Note: the PDK is modified. The flow below ran on ASAP7 with modified .lib files, in which the cells' delays, pin capacitances and power were randomly rescaled. The results are therefore not those of the original ASAP7. The other PDK files (.lef, .gds, wire RC) are unchanged.

--- src/rtl/module_hazard_fwd_ctrl.sv ---
// rtl/module_hazard_fwd_ctrl.sv - RV32I 5-stage hazard/forwarding controller
// Optional perf counters enabled by defining HAZ_PERF_CNT_EN.
module module_hazard_fwd_ctrl #(
    parameter int REG_ADDR_W = 5
`ifdef HAZ_PERF_CNT_EN
    ,
    parameter int CNT_W = 32
`endif
) (
    input  logic                  clk_i,
    input  logic                  rst_n_i,
    input  logic [REG_ADDR_W-1:0] rs1_d_i,
    input  logic [REG_ADDR_W-1:0] rs2_d_i,
    input  logic [REG_ADDR_W-1:0] rd_d_i,
    input  logic                  regwrite_d_i,
    input  logic                  load_d_i,
    input  logic                  memop_d_i,
    input  logic                  pcsrc_e_i,
    input  logic                  mem_ready_i,
    output logic [1:0]            forward_a_e_o,
    output logic [1:0]            forward_b_e_o,
    output logic                  stall_f_o,
    output logic                  stall_d_o,
    output logic                  flush_d_o,
    output logic                  flush_e_o,
    output logic                  freeze_o
`ifdef HAZ_PERF_CNT_EN
    ,
    output logic [CNT_W-1:0]      stall_cnt_o,
    output logic [CNT_W-1:0]      flush_cnt_o,
    output logic [CNT_W-1:0]      freeze_cnt_o
`endif
);

    logic [REG_ADDR_W-1:0] rs1_e, rs2_e, rd_e, rd_m, rd_w;
    logic                  rw_e, ld_e, mem_e, rw_m, mem_m, rw_w;
    logic                  freeze, branch, load_use, lu_stall;

    // M result beats W result; x0 is never a forwarding source.
    function automatic logic [1:0] fwd_sel(
        input logic [REG_ADDR_W-1:0] rs,
        input logic                  wm,
        input logic [REG_ADDR_W-1:0] dm,
        input logic                  ww,
        input logic [REG_ADDR_W-1:0] dw
    );
        if (wm && (dm != '0) && (dm == rs))
            return 2'b10;
        else if (ww && (dw != '0) && (dw == rs))
            return 2'b01;
        else
            return 2'b00;
    endfunction

    always_comb begin
        freeze   = rst_n_i & mem_m & ~mem_ready_i;
        load_use = ld_e & (rd_e != '0) & ((rd_e == rs1_d_i) | (rd_e == rs2_d_i));
        branch   = rst_n_i & pcsrc_e_i & ~freeze;
        lu_stall = rst_n_i & load_use & ~pcsrc_e_i & ~freeze;
    end

    assign freeze_o  = freeze;
    assign stall_f_o = lu_stall;
    assign stall_d_o = lu_stall;
    assign flush_d_o = branch;
    assign flush_e_o = branch | lu_stall;

    assign forward_a_e_o = rst_n_i ? fwd_sel(rs1_e, rw_m, rd_m, rw_w, rd_w) : 2'b00;
    assign forward_b_e_o = rst_n_i ? fwd_sel(rs2_e, rw_m, rd_m, rw_w, rd_w) : 2'b00;

    always_ff @(posedge clk_i) begin
        if (!rst_n_i) begin
            rs1_e <= '0;
            rs2_e <= '0;
            rd_e  <= '0;
            rw_e  <= 1'b0;
            ld_e  <= 1'b0;
            mem_e <= 1'b0;
            rd_m  <= '0;
            rw_m  <= 1'b0;
            mem_m <= 1'b0;
            rd_w  <= '0;
            rw_w  <= 1'b0;
        end else if (!freeze) begin
            // A flushed or stalled E slot becomes an all-zero bubble.
            if (branch || lu_stall) begin
                rs1_e <= '0;
                rs2_e <= '0;
                rd_e  <= '0;
                rw_e  <= 1'b0;
                ld_e  <= 1'b0;
                mem_e <= 1'b0;
            end else begin
                rs1_e <= rs1_d_i;
                rs2_e <= rs2_d_i;
                rd_e  <= rd_d_i;
                rw_e  <= regwrite_d_i;
                ld_e  <= load_d_i;
                mem_e <= memop_d_i;
            end
            rd_m  <= rd_e;
            rw_m  <= rw_e;
            mem_m <= mem_e;
            rd_w  <= rd_m;
            rw_w  <= rw_m;
        end
    end

`ifdef HAZ_PERF_CNT_EN
    always_ff @(posedge clk_i) begin
        if (!rst_n_i) begin
            stall_cnt_o  <= '0;
            flush_cnt_o  <= '0;
            freeze_cnt_o <= '0;
        end else begin
            if (lu_stall)
                stall_cnt_o <= stall_cnt_o + 1'b1;
            if (branch)
                flush_cnt_o <= flush_cnt_o + 1'b1;
            if (freeze)
                freeze_cnt_o <= freeze_cnt_o + 1'b1;
        end
    end
`endif

endmodule
--- config.mk ---
export PLATFORM = asap7
export DESIGN_NAME = module_hazard_fwd_ctrl
export DESIGN_NICKNAME = d
export VERILOG_FILES = /design/src/rtl/module_hazard_fwd_ctrl.sv
export SDC_FILE = /design/constraint.sdc
export NUM_CORES = 1
export LEC_CHECK = 0
export BUFFER_PORTS_ARGS = -buffer_cell BUFx2_ASAP7_75t_R
export CORE_MARGIN = 1
export CORE_UTILIZATION = 35
export CORNER = WC
export CTS_CLUSTER_SIZE = 24
export DETAILED_ROUTE_END_ITERATION = 16
export PLACE_DENSITY_LB_ADDON = 0.2
export SETUP_SLACK_MARGIN = 40.0
export SYNTH_ARGS = -nofsm -noshare
export SYNTH_HDL_FRONTEND = slang
export SYNTH_SLANG_ARGS = --single-unit
export TNS_END_PERCENT = 30
export WC_NLDM_LIB_FILES = /design/modified/asap7sc7p5t_AO_RVT_SS_nldm_211120.lib /design/modified/asap7sc7p5t_INVBUF_RVT_SS_nldm_220122.lib /design/modified/asap7sc7p5t_OA_RVT_SS_nldm_211120.lib /design/modified/asap7sc7p5t_SIMPLE_RVT_SS_nldm_211120.lib /design/modified/asap7sc7p5t_SEQ_RVT_SS_nldm_220123.lib
--- constraint.sdc ---
# times in ps, capacitances in fF
create_clock -name clk_i -period 550 [get_ports clk_i]
set_clock_uncertainty 10 [all_clocks]
set_input_delay 27.5 -clock clk_i [delete_from_list [all_inputs] [get_ports clk_i]]
set_output_delay 27.5 -clock clk_i [all_outputs]
set_load 1 [all_outputs]
--- asap7_excerpts/config.mk ---
# From asap7/config.mk (excerpt)
# A value set with ?= is a default, which the design's own settings replace.
export DONT_USE_CELLS          = *x1p*_ASAP7* *xp*_ASAP7*
export DONT_USE_CELLS          += SDF* ICG*
export IO_PLACER_H             ?= M4
export IO_PLACER_V             ?= M5
export PLACE_DENSITY ?= 0.60
export MIN_ROUTING_LAYER       ?= M2
export MIN_CLK_ROUTING_LAYER   ?= M4
export MAX_ROUTING_LAYER       ?= M7
--- asap7_excerpts/tech.lef ---
# From asap7/lef/asap7_tech_1x_201209.lef (excerpt)
LAYER M1
  TYPE ROUTING ;
  DIRECTION VERTICAL ;
  PITCH 0.036 ;
  WIDTH 0.018 ;
END M1
LAYER M2
  TYPE ROUTING ;
  DIRECTION HORIZONTAL ;
  WIDTH 0.018 ;
  PITCH 0.045 0.036 ;
END M2
LAYER M3
  TYPE ROUTING ;
  DIRECTION VERTICAL ;
  PITCH 0.036 ;
  WIDTH 0.018 ;
END M3
LAYER M4
  TYPE ROUTING ;
  DIRECTION HORIZONTAL ;
  PITCH 0.048 ;
  WIDTH 0.024 ;
END M4
LAYER M5
  TYPE ROUTING ;
  DIRECTION VERTICAL ;
  PITCH 0.048 ;
  WIDTH 0.024 ;
END M5
LAYER M6
  TYPE ROUTING ;
  DIRECTION HORIZONTAL ;
  PITCH 0.064 ;
  WIDTH 0.032 ;
END M6
LAYER M7
  TYPE ROUTING ;
  DIRECTION VERTICAL ;
  PITCH 0.064 ;
  WIDTH 0.032 ;
  TYPE ROUTING ;
  DIRECTION VERTICAL ;
END M7
# From asap7/lef/asap7sc7p5t_28_R_1x_220121a.lef (excerpt)
SITE asap7sc7p5t
  CLASS CORE ;
  SIZE 0.054 BY 0.270 ;
END asap7sc7p5t
--- asap7_excerpts/setRC.tcl ---
# From asap7/setRC.tcl (excerpt)
# kohm/um and fF/um, for estimates until the routed wires are extracted.
set_layer_rc -layer M2 -resistance 4.62311E-02 -capacitance 1.84542E-01
set_layer_rc -layer M3 -resistance 3.63251E-02 -capacitance 1.53955E-01
set_layer_rc -layer M4 -resistance 2.03083E-02 -capacitance 1.89434E-01
set_layer_rc -layer M5 -resistance 1.93005E-02 -capacitance 1.71593E-01
set_layer_rc -layer M6 -resistance 1.18619E-02 -capacitance 1.76146E-01
set_layer_rc -layer M7 -resistance 1.25311E-02 -capacitance 1.47030E-01
set_wire_rc -signal -resistance 3.23151E-02 -capacitance 1.73323E-01
set_wire_rc -clock -resistance 5.13971E-02 -capacitance 1.44549E-01
--- asap7_excerpts/modified/cells.lib ---
/* modified .lib (not the original values) */
/* An excerpt, not the whole library; the values are the modified ones that the flow read. It holds,
   for a selection of cell families, the type with the most instances after synthesis. It also
   covers part of the worst setup path after layout. Delay tables are given for some arcs of that
   path, cut to the rows and columns near its slews and loads. Where several tables fit an arc's
   edges, the slowest sets its delay; tables that set no delay on this path are left out. Further
   tables are examples, with their first few index points only. Units and nominal conditions, the
   same in each file, are given once. Other cells, attributes and tables are omitted. */
/* /design/modified/asap7sc7p5t_AO_RVT_SS_nldm_211120.lib (modified) */
library (asap7sc7p5t_AO_RVT_SS_nldm_211120) {
  delay_model : table_lookup;
  capacitive_load_unit (1,ff);
  leakage_power_unit : "1pW";
  time_unit : "1ps";
  voltage_unit : "1V";
  nom_voltage : 0.63;
  lu_table_template (delay_template_7x7_x1) {
    variable_1 : input_net_transition;
    variable_2 : total_output_net_capacitance;
  }
  cell (AO221x1_ASAP7_75t_R) {
    area : 0.1458;
    leakage_power () {
      value : 900.537;
    }
    pin (Y) {
      direction : output;
      function : "(A1 * A2) + (B1 * B2) + (C)";
      timing () {
        related_pin : "A1";
        timing_sense : positive_unate;
        timing_type : combinational;
        cell_rise (delay_template_7x7_x1) {
          index_1 ("5, 10");
          index_2 ("0.72, 1.44, 2.88");
          values ( \
            "32.6437, 37.7635, 46.6809", \
            "33.9203, 39.0513, 47.9763" \
          );
        }
      }
    }
    pin (A1) {
      direction : input;
      capacitance : 0.437155;
    }
    pin (A2) {
      direction : input;
      capacitance : 0.404668;
    }
    pin (B1) {
      direction : input;
      capacitance : 0.483656;
    }
    pin (B2) {
      direction : input;
      capacitance : 0.451061;
    }
    pin (C) {
      direction : input;
      capacitance : 0.447895;
    }
  }
}
/* /design/modified/asap7sc7p5t_INVBUF_RVT_SS_nldm_220122.lib (modified) */
library (asap7sc7p5t_INVBUF_RVT_SS_nldm_211120) {
  lu_table_template (delay_template_7x7_x1) {
    variable_1 : input_net_transition;
    variable_2 : total_output_net_capacitance;
  }
  cell (BUFx2_ASAP7_75t_R) {
    area : 0.0729;
    leakage_power () {
      value : 773.219;
    }
    pin (Y) {
      direction : output;
      function : "A";
    }
    pin (A) {
      direction : input;
      capacitance : 0.53689;
    }
  }
  cell (BUFx3_ASAP7_75t_R) {
    area : 0.08748;
    pin (Y) {
      direction : output;
      function : "A";
      timing () {
        related_pin : "A";
        timing_sense : positive_unate;
        timing_type : combinational;
        cell_rise (delay_template_7x7_x1) {
          index_1 ("20, 40, 80, 160");
          index_2 ("1.44, 2.88");
          values ( \
            "26.3288, 29.9508", \
            "32.8331, 36.4968", \
            "42.2439, 46.0587", \
            "55.3182, 59.5159" \
          );
        }
      }
    }
    pin (A) {
      direction : input;
      capacitance : 0.622969;
    }
  }
  cell (INVx1_ASAP7_75t_R) {
    area : 0.04374;
    leakage_power () {
      value : 388.937;
    }
    pin (Y) {
      direction : output;
      function : "!A";
      timing () {
        related_pin : "A";
        timing_sense : negative_unate;
        timing_type : combinational;
        cell_rise (delay_template_7x7_x1) {
          index_1 ("5, 10");
          index_2 ("0.72, 1.44");
          values ( \
            "9.83667, 14.4771", \
            "11.5884, 16.2608" \
          );
        }
      }
    }
    pin (A) {
      direction : input;
      capacitance : 0.71767;
    }
  }
}
/* /design/modified/asap7sc7p5t_OA_RVT_SS_nldm_211120.lib (modified) */
library (asap7sc7p5t_OA_RVT_SS_nldm_211120) {
  lu_table_template (delay_template_7x7_x1) {
    variable_1 : input_net_transition;
    variable_2 : total_output_net_capacitance;
  }
  power_lut_template (power_template_7x7_x1) {
    variable_1 : input_transition_time;
    variable_2 : total_output_net_capacitance;
  }
  cell (OA31x2_ASAP7_75t_R) {
    area : 0.2187;
    leakage_power () {
      value : 1622.86;
    }
    pin (Y) {
      direction : output;
      function : "(A1 * B1) + (A2 * B1) + (A3 * B1)";
      internal_power () {
        related_pin : "B1";
        when : "(!A1 * !A2 * A3)";
        rise_power (power_template_7x7_x1) {
          index_1 ("5, 10");
          index_2 ("1.44, 2.88");
          values ( \
            "0.108879, 0.112755", \
            "0.107911, 0.111493" \
          );
        }
      }
    }
    pin (A1) {
      direction : input;
      capacitance : 0.837573;
    }
    pin (A2) {
      direction : input;
      capacitance : 0.841917;
    }
    pin (A3) {
      direction : input;
      capacitance : 1.02417;
    }
    pin (B1) {
      direction : input;
      capacitance : 0.475481;
    }
  }
  cell (OAI21x1_ASAP7_75t_R) {
    area : 0.11664;
    pin (Y) {
      direction : output;
      function : "(!A1 * !A2) + (!B)";
      timing () {
        related_pin : "A2";
        timing_sense : negative_unate;
        timing_type : combinational;
        cell_rise (delay_template_7x7_x1) {
          index_1 ("10, 20, 40");
          index_2 ("0.72, 1.44, 2.88");
          values ( \
            "24.56, 31.4934, 45.2953", \
            "28.3695, 35.3372, 49.0789", \
            "34.524, 42.4036, 56.8086" \
          );
        }
      }
    }
    pin (A1) {
      direction : input;
      capacitance : 1.0488;
    }
    pin (A2) {
      direction : input;
      capacitance : 0.891854;
    }
    pin (B) {
      direction : input;
      capacitance : 1.19091;
    }
  }
}
/* /design/modified/asap7sc7p5t_SIMPLE_RVT_SS_nldm_211120.lib (modified) */
library (asap7sc7p5t_SIMPLE_RVT_SS_nldm_211120) {
  lu_table_template (delay_template_7x7_x1) {
    variable_1 : input_net_transition;
    variable_2 : total_output_net_capacitance;
  }
  power_lut_template (power_template_7x7_x1) {
    variable_1 : input_transition_time;
    variable_2 : total_output_net_capacitance;
  }
  cell (AND2x6_ASAP7_75t_R) {
    area : 0.17496;
    pin (Y) {
      direction : output;
      function : "(A * B)";
      timing () {
        related_pin : "A";
        timing_sense : positive_unate;
        timing_type : combinational;
        cell_fall (delay_template_7x7_x1) {
          index_1 ("40, 80");
          index_2 ("5.76, 11.52");
          values ( \
            "65.642, 73.8975", \
            "83.2629, 91.6857" \
          );
        }
      }
    }
    pin (A) {
      direction : input;
      capacitance : 1.2758;
    }
    pin (B) {
      direction : input;
      capacitance : 1.22549;
    }
  }
  cell (AND4x1_ASAP7_75t_R) {
    area : 0.10206;
    leakage_power () {
      value : 760.87;
    }
    pin (Y) {
      direction : output;
      function : "(A * B * C * D)";
    }
    pin (A) {
      direction : input;
      capacitance : 0.741102;
    }
    pin (B) {
      direction : input;
      capacitance : 0.684661;
    }
    pin (C) {
      direction : input;
      capacitance : 0.679794;
    }
    pin (D) {
      direction : input;
      capacitance : 0.705485;
    }
  }
  cell (NAND2x1_ASAP7_75t_R) {
    area : 0.08748;
    leakage_power () {
      value : 836.318;
    }
    pin (Y) {
      direction : output;
      function : "(!A) + (!B)";
      timing () {
        related_pin : "A";
        timing_sense : negative_unate;
        timing_type : combinational;
        cell_rise (delay_template_7x7_x1) {
          index_1 ("5, 10");
          index_2 ("0.72, 1.44");
          values ( \
            "16.7568, 22.0701", \
            "18.5974, 23.9564" \
          );
        }
      }
    }
    pin (A) {
      direction : input;
      capacitance : 0.924899;
    }
    pin (B) {
      direction : input;
      capacitance : 0.924444;
    }
  }
  cell (NOR2x1_ASAP7_75t_R) {
    area : 0.08748;
    leakage_power () {
      value : 987.347;
    }
    pin (Y) {
      direction : output;
      function : "(!A * !B)";
      timing () {
        related_pin : "A";
        timing_sense : negative_unate;
        timing_type : combinational;
        cell_rise (delay_template_7x7_x1) {
          index_1 ("5, 10");
          index_2 ("0.72, 1.44, 2.88");
          values ( \
            "16.5942, 22.1278, 33.0743", \
            "18.5364, 24.1111, 35.1025" \
          );
        }
      }
    }
    pin (A) {
      direction : input;
      capacitance : 1.23167;
    }
    pin (B) {
      direction : input;
      capacitance : 1.25191;
    }
  }
  cell (OR5x1_ASAP7_75t_R) {
    area : 0.11664;
    leakage_power () {
      value : 637.26;
    }
    pin (Y) {
      direction : output;
      function : "(A) + (B) + (C) + (D) + (E)";
      timing () {
        related_pin : "D";
        timing_sense : positive_unate;
        timing_type : combinational;
        cell_fall (delay_template_7x7_x1) {
          index_1 ("10, 20");
          index_2 ("0.72, 1.44, 2.88, 5.76");
          values ( \
            "73.4972, 80.8674, 92.4933, 111.304", \
            "75.5263, 82.8949, 94.5318, 113.313" \
          );
        }
      }
    }
    pin (A) {
      direction : input;
      capacitance : 0.483058;
    }
    pin (B) {
      direction : input;
      capacitance : 0.434739;
    }
    pin (C) {
      direction : input;
      capacitance : 0.433194;
    }
    pin (D) {
      direction : input;
      capacitance : 0.434474;
    }
    pin (E) {
      direction : input;
      capacitance : 0.47167;
    }
  }
  cell (XNOR2x2_ASAP7_75t_R) {
    area : 0.16038;
    leakage_power () {
      value : 2656.77;
    }
    pin (Y) {
      direction : output;
      function : "(A * B) + (!A * !B)";
      timing () {
        related_pin : "B";
        timing_sense : negative_unate;
        timing_type : combinational;
        when : "!A";
        cell_fall (delay_template_7x7_x1) {
          index_1 ("80, 160, 320");
          index_2 ("1.44, 2.88");
          values ( \
            "69.093, 74.6678", \
            "80.7825, 86.3606", \
            "97.6364, 103.203" \
          );
        }
      }
      internal_power () {
        related_pin : "B";
        when : "!A";
        rise_power (power_template_7x7_x1) {
          index_1 ("5, 10, 20");
          index_2 ("1.44, 2.88");
          values ( \
            "0.239111, 0.242523", \
            "0.236923, 0.240263", \
            "0.234765, 0.238124" \
          );
        }
      }
    }
    pin (A) {
      direction : input;
      capacitance : 0.893169;
    }
    pin (B) {
      direction : input;
      capacitance : 0.850203;
    }
  }
}
/* /design/modified/asap7sc7p5t_SEQ_RVT_SS_nldm_220123.lib (modified) */
library (asap7sc7p5t_SEQ_RVT_SS_nldm_220123) {
  lu_table_template (delay_template_7x7) {
    variable_1 : input_net_transition;
    variable_2 : total_output_net_capacitance;
  }
  power_lut_template (passive_power_template_7x1) {
    variable_1 : input_transition_time;
  }
  cell (DFFHQNx1_ASAP7_75t_R) {
    area : 0.2916;
    leakage_power () {
      value : 1542.64;
    }
    pin (QN) {
      direction : output;
      function : "IQN";
      timing () {
        related_pin : "CLK";
        timing_sense : non_unate;
        timing_type : rising_edge;
        cell_rise (delay_template_7x7) {
          index_1 ("20, 40, 80");
          index_2 ("1.44, 2.88, 5.76");
          values ( \
            "93.4935, 107.759, 131.831", \
            "101.243, 115.508, 139.576", \
            "113.054, 127.322, 151.392" \
          );
        }
      }
    }
    pin (CLK) {
      direction : input;
      capacitance : 0.620827;
      internal_power () {
        when : "(!D * !QN)";
        fall_power (passive_power_template_7x1) {
          index_1 ("5, 10");
          values ( \
            "0.464841, 0.462675" \
          );
        }
      }
    }
    pin (D) {
      direction : input;
      capacitance : 0.729369;
    }
    ff (IQN,IQNN) {
      clocked_on : "CLK";
      next_state : "!D";
    }
  }
}
(results with the modified .lib)
Yosys cells after proc, flatten, opt, wreduce, memory -nomap -nowiden
Cells that the tools add are included.
{"block": "word_totals", "register_bits": 31, "input_bits": 22, "output_inout_bits": 9, "word_cells": 53}
{"block": "op_classes", "n_eq_ne": 6, "mux": 12, "n_bitwise": 14, "reduce_logical": 10}
{"op": "$eq 5x5->1", "count": 6}
{"op": "$mux 5", "count": 3}
{"op": "$reduce_bool 5->1", "count": 3}
{"op": "$and 1x1->1", "count": 9}
{"op": "$mux 2", "count": 4}
{"op": "$logic_and 1x1->1", "count": 6}
{"op": "$mux 1", "count": 5}
{"op": "$not 1->1", "count": 3}
{"op": "$or 1x1->1", "count": 2}
{"op": "$logic_or 1x1->1", "count": 1}

Depth between registers and ports, before layout
{"block": "depth", "depth_word": 8, "depth_mapped": 7, "depth_no_buf": 4}

Worst setup path after synthesis
OpenSTA, ideal clock, no wires.
{"block": "synth_path", "kind": "register to output", "start": "reg rd_e[0]", "end": "out stall_f_o", "arrival_ps": 389.7, "required_ps": 512.5, "setup_slack_ps": 122.8, "stages_incl_launch_ff": 7, "path_buffers": 2, "cell_sequence": "DFFHQNx1 XNOR2x2 OR5x1 AND2x2 BUFx3 NOR2x1 BUFx2"}
{"block": "synth_between", "elab_chain_len": 6, "word_cells_on_any_way": 9, "classes_between": "2 x eq/ne; 6 x bitwise; 1 x reduce/logical"}
{"element": "start, declared", "line_no": "35", "text": "logic [REG_ADDR_W-1:0] rs1_e, rs2_e, rd_e, rd_m, rd_w;"}
{"element": "start signal, assigned", "line_no": "96", "text": "rd_e <= rd_d_i;"}
{"element": "$eq 5x5->1 / $reduce_bool 5->1 (equally long branches)", "line_no": "57", "text": "load_use = ld_e & (rd_e != '0) & ((rd_e == rs1_d_i) | (rd_e == rs2_d_i));"}
{"element": "$or 1x1->1 / $and 1x1->1 (equally long branches)", "line_no": "57"}
{"element": "$and 1x1->1 (*)", "line_no": "57"}
{"element": "$and 1x1->1 (*) (3 in series)", "line_no": "59", "text": "lu_stall = rst_n_i & load_use & ~pcsrc_e_i & ~freeze;"}
{"element": "end, declared", "line_no": "22", "text": "output logic stall_f_o,"}
Every way passes the cells marked *; elsewhere a longest branch is shown, timed or not.

Worst setup path in the final report
{"block": "layout_path", "start": "reg rd_e[2]", "end": "out flush_e_o"}
{"block": "layout_between", "elab_chain_len": 7, "word_cells_on_any_way": 10, "classes_between": "2 x eq/ne; 7 x bitwise; 1 x reduce/logical"}
{"element": "$eq 5x5->1 / $reduce_bool 5->1 (equally long branches)", "line_no": "57"}
{"element": "$or 1x1->1 / $and 1x1->1 (equally long branches)", "line_no": "57"}
{"element": "$and 1x1->1 (*)", "line_no": "57"}
{"element": "$and 1x1->1 (*) (3 in series)", "line_no": "59"}
{"element": "$or 1x1->1 (*)", "line_no": "66", "text": "assign flush_e_o = branch | lu_stall;"}
{"element": "end, declared", "line_no": "25", "text": "output logic flush_e_o,"}
Marks and branches as above.

The excerpt's cells in the synthesized netlist
{"cell": "DFFHQNx1", "count": 31, "total_area_um2": 9.040}
{"cell": "INVx1", "count": 28, "total_area_um2": 1.225}
{"cell": "BUFx2", "count": 23, "total_area_um2": 1.677}
{"cell": "XNOR2x2", "count": 20, "total_area_um2": 3.208}
{"cell": "AND4x1", "count": 19, "total_area_um2": 1.939}
{"cell": "OA31x2", "count": 17, "total_area_um2": 3.718}
{"cell": "AO221x1", "count": 17, "total_area_um2": 2.479}
{"cell": "NAND2x1", "count": 12, "total_area_um2": 1.050}
{"cell": "OR5x1", "count": 4, "total_area_um2": 0.467}
{"cell": "BUFx3", "count": 2, "total_area_um2": 0.175}
{"cell": "NOR2x1", "count": 2, "total_area_um2": 0.175}
{"cell": "OAI21x1", "count": 1, "total_area_um2": 0.117}
{"cell": "types not in the excerpt (15)", "count": 65, "total_area_um2": 7.640}
{"cell": "all cells", "count": 241, "total_area_um2": 32.907}

Worst setup path after layout, arc by arc
Loads are pin plus wire capacitance. Wire resistance can move a delay away from a plain table lookup.
{"block": "layout_launch", "kind": "register to output", "launch_clock_arrival_ps": 77.1}
{"cell": "DFFHQNx1", "pins": "CLK->QN", "edge_in_out": "rise->rise", "wire_delay_in_ps": 0.0, "input_transition_ps": 53.7, "output_load_fF": 3.64, "arc_delay_ps": 125.7}
{"cell": "XNOR2x2", "pins": "B->Y", "edge_in_out": "rise->fall", "wire_delay_in_ps": 0.4, "input_transition_ps": 80.2, "output_load_fF": 0.61, "arc_delay_ps": 65.9}
{"cell": "OR5x1", "pins": "D->Y", "edge_in_out": "fall->fall", "wire_delay_in_ps": 0.1, "input_transition_ps": 15.6, "output_load_fF": 1.89, "arc_delay_ps": 85.6}
{"cell": "AND2x6", "pins": "A->Y", "edge_in_out": "fall->fall", "wire_delay_in_ps": 0.1, "input_transition_ps": 41.0, "output_load_fF": 3.09, "arc_delay_ps": 62.2}
{"cell": "OAI21x1", "pins": "A2->Y", "edge_in_out": "fall->rise", "wire_delay_in_ps": 0.4, "input_transition_ps": 21.3, "output_load_fF": 0.72, "arc_delay_ps": 28.7}
{"cell": "BUFx3", "pins": "A->Y", "edge_in_out": "rise->rise", "wire_delay_in_ps": 0.1, "input_transition_ps": 42.3, "output_load_fF": 1.11, "arc_delay_ps": 32.5}
{"block": "layout_capture", "arrival_ps": 479.0, "required_ps": 512.5, "setup_slack_ps": 33.5}

(results with the modified .lib)
==> results.cfg <==
[outcome]
status = completed

[clock_network]
h-tree-depth = 2
clock_sinks = 31
cts.clk_slew.worst_paths_ps = 57
clock_latency_ps = 79
max-clock-path-buffers = 2
cts_buffers = 5
tritoncts = built
cts-root-buf = BUFx2

[layout]
diodes = 0
nFillCells = 461
area_growth_pct = 19.3
fin_cells = 370
final_area_um2 = 39.2
fin_nets = 321
drive_above_1_share_pct = 51.7
multiInputGateArea_um2 = 19.9
seq_area_um2 = 9.04

[floorplanning]
die_w_um = 11.7
die_area_um2 = 137
die-height_um = 11.7
start_util_pct = 36.0
coreArea_um2 = 91.3
num_rows = 35
io_pins = 31

[synthesis]
synthesis.area_um2 = 32.9
yosysTopAreaCell = DFFHQNx1
syn-num-nets = 263
synth_warnings = 1
syn-mean-instance-area_um2 = 0.137
yosysMostFrequentCell = DFFHQNx1
async_flop_share_pct = 0
synth-seq-cells = 31
synth.area.top_cells = DFFHQNx1 27%, OA31x2 11%, XNOR2x2 9.7%, AO221x1 7.5%, AND4x1 5.9%
synth_commonest_cells = 31 x DFFHQNx1, 28 x INVx1, 23 x BUFx2
synthDistinctLibCells = 27
synth_flop_cell = DFFHQNx1
synthCells = 241
ys_seq_area_share_pct = 27.5
synth_top_cell_area_share_pct = 27.5

[power]
p_leak_nw = 232
p_total_w = 0.000157
worst_ir_drop_vdd_uv = 1110
power.density_nw_per_um2 = 3990

[critical_path]
crit_path_max_fanout = 4
crit_path_end_kind = output pin
path_class = reg -> out
critPathLaunchType = register
required_ps = 513
worst_ep_arrival_time_ps = 479

[sta]
min_period_over_period_pct = 93.9
setup_tns_ps = 0
worst_pin_slew_ps = 166
fin_crit_ps = 517
slew_viol_final = 0
fmax_mhz = 1940
hold_violations = 0
slew_headroom_pct = 48.1
rsz0062_at_grt = yes
finalSetupViolations = 0

[worst_hold_path]
hp-class = in -> reg

[placed_design]
place_hpwl_um = 461
dp.cells = 316
port_buffers = 30
gp_congestion = 0.497
dpl_cell_area_um2 = 34.7

[route]
drc = 0
vias_per_cell = 6.55
drt_pass1_iterations = 6
wl_per_cell_um = 1.84
drtIter0Drc = 87
ant_nets = 0
wl_um = 680
vias = 2423

[flow_run]
max_cap_violations = 0

[grt]
grt_pass1_vias = 2194
grt_pass1_wl_um = 1060
groute.usage.overall_pct = 6.19
grt_overflow = 0
grt_max_degree = 35
[timing repair]
action | 4_1_cts | 5_1_grt
cloned | 1 | 0
endpoints found under the hold margin | 18 | 1
setup buffers | 8 | 18
pin swaps | 5 | 9
hold buffers | 18 | 1
gates resized for setup | 5 | 4
endpoints found under the setup margin | 5 | 6
[cells in the final DEF (no fill, tap or decap), types with 3 or more instances in the layout]
cell type | Yosys | layout
AND3x1 | 19 | 19
AND4x1 | 19 | 19
AND5x1 | 4 | 4
AO21x1 | 3 | 3
AO221x1 | 17 | 17
BUFx2 | 23 | 82
BUFx3 | 2 | 3
DFFHQNx1 | 31 | 31
INVx1 | 28 | 28
NAND2x1 | 12 | 12
OA211x2 | 13 | 13
OA31x2 | 17 | 17
OR5x1 | 4 | 4
XNOR2x2 | 20 | 20
XOR2x2 | 10 | 10
[cells by family (layout without fill, tap and decap cells)]
family                    count (synthesis)  in the layout  share of synthesized area [%]
AOI/OAI and AO/OA                        52             52                           24.9
xor gates and xnor gates                 30             30                           14.6
buffers and inverters                    60            118                           12.9
DFF                                      31             31                           27.5
and+or+nand+nor                          68             69                           20.1
[registers in the layout (all words and copies together) (netlist names), 5 cells and up]
signal and cells:
rd_m 5, rs2_e 5, rd_w 5, rd_e 5, rs1_e 5
[routing by layer]
layer / global-route usage, % / part of all wire, % / wire length [um] / up-vias
M5: 2.10 / 3.5 / 24 / 0
M7: 0 / 0 / 0 / -
M6: 0 / 0 / 0 / 0
M2: 13.9 / 40 / 275 / 1323
M3: 12.5 / 50 / 340 / 95
M4: 1.65 / 5.7 / 39 / 22
M1: - / - / - / 983
[critical path: stages (launching register included)]
cell and delay [ps]:
DFFHQNx1 126, XNOR2x2 66, OR5x1 86, AND2x6 62, OAI21x1 29, BUFx3 33
[metrics by stage]
step | hold slack, ps | worst slack, ps | util (%)
2_1_floorplan | 53.0 | 123 | -
3_3_place_gp | 82.7 | 77.5 | 38.0
3_5_place_dp | 83.4 | 76.0 | 38.0
4_1_cts | 0.855 | 27.2 | 41.4
5_1_grt | 5.49 | 19.2 | 43.0
6_report | 11.4 | 33.5 | 43.0
[worst paths after layout]
path | end | startpoint | slack [ps] | depth (start not counted)
setup / recovery | flush_e_o | rd_e[2] | 33 | 5
hold reg to reg | mem_m | mem_e | 98 | 2
setup reg to reg | rd_e[4] | mem_m | 78 | 4
hold / removal | rd_e[1] | rd_d_i[1] | 11 | 4
[final cells by class]
class	instances	share of cell area, %
tap	70	5.20
timing repair buffer	82	15.6
sequential	31	23.0
clock buffer	8	2.27
inverter	28	3.12
multi-input combinational	151	50.7
[power by group]
group | internal, W | total, W | switching [W]
clock | 0.0000188 | 0.0000413 | 0.0000225
combinational | 0.0000240 | 0.0000465 | 0.0000223
sequential | 0.0000619 | 0.0000687 | 0.00000678
total | 0.000105 | 0.000157 | 0.0000516
No activity file was read; power rests on OpenSTA's default activity.
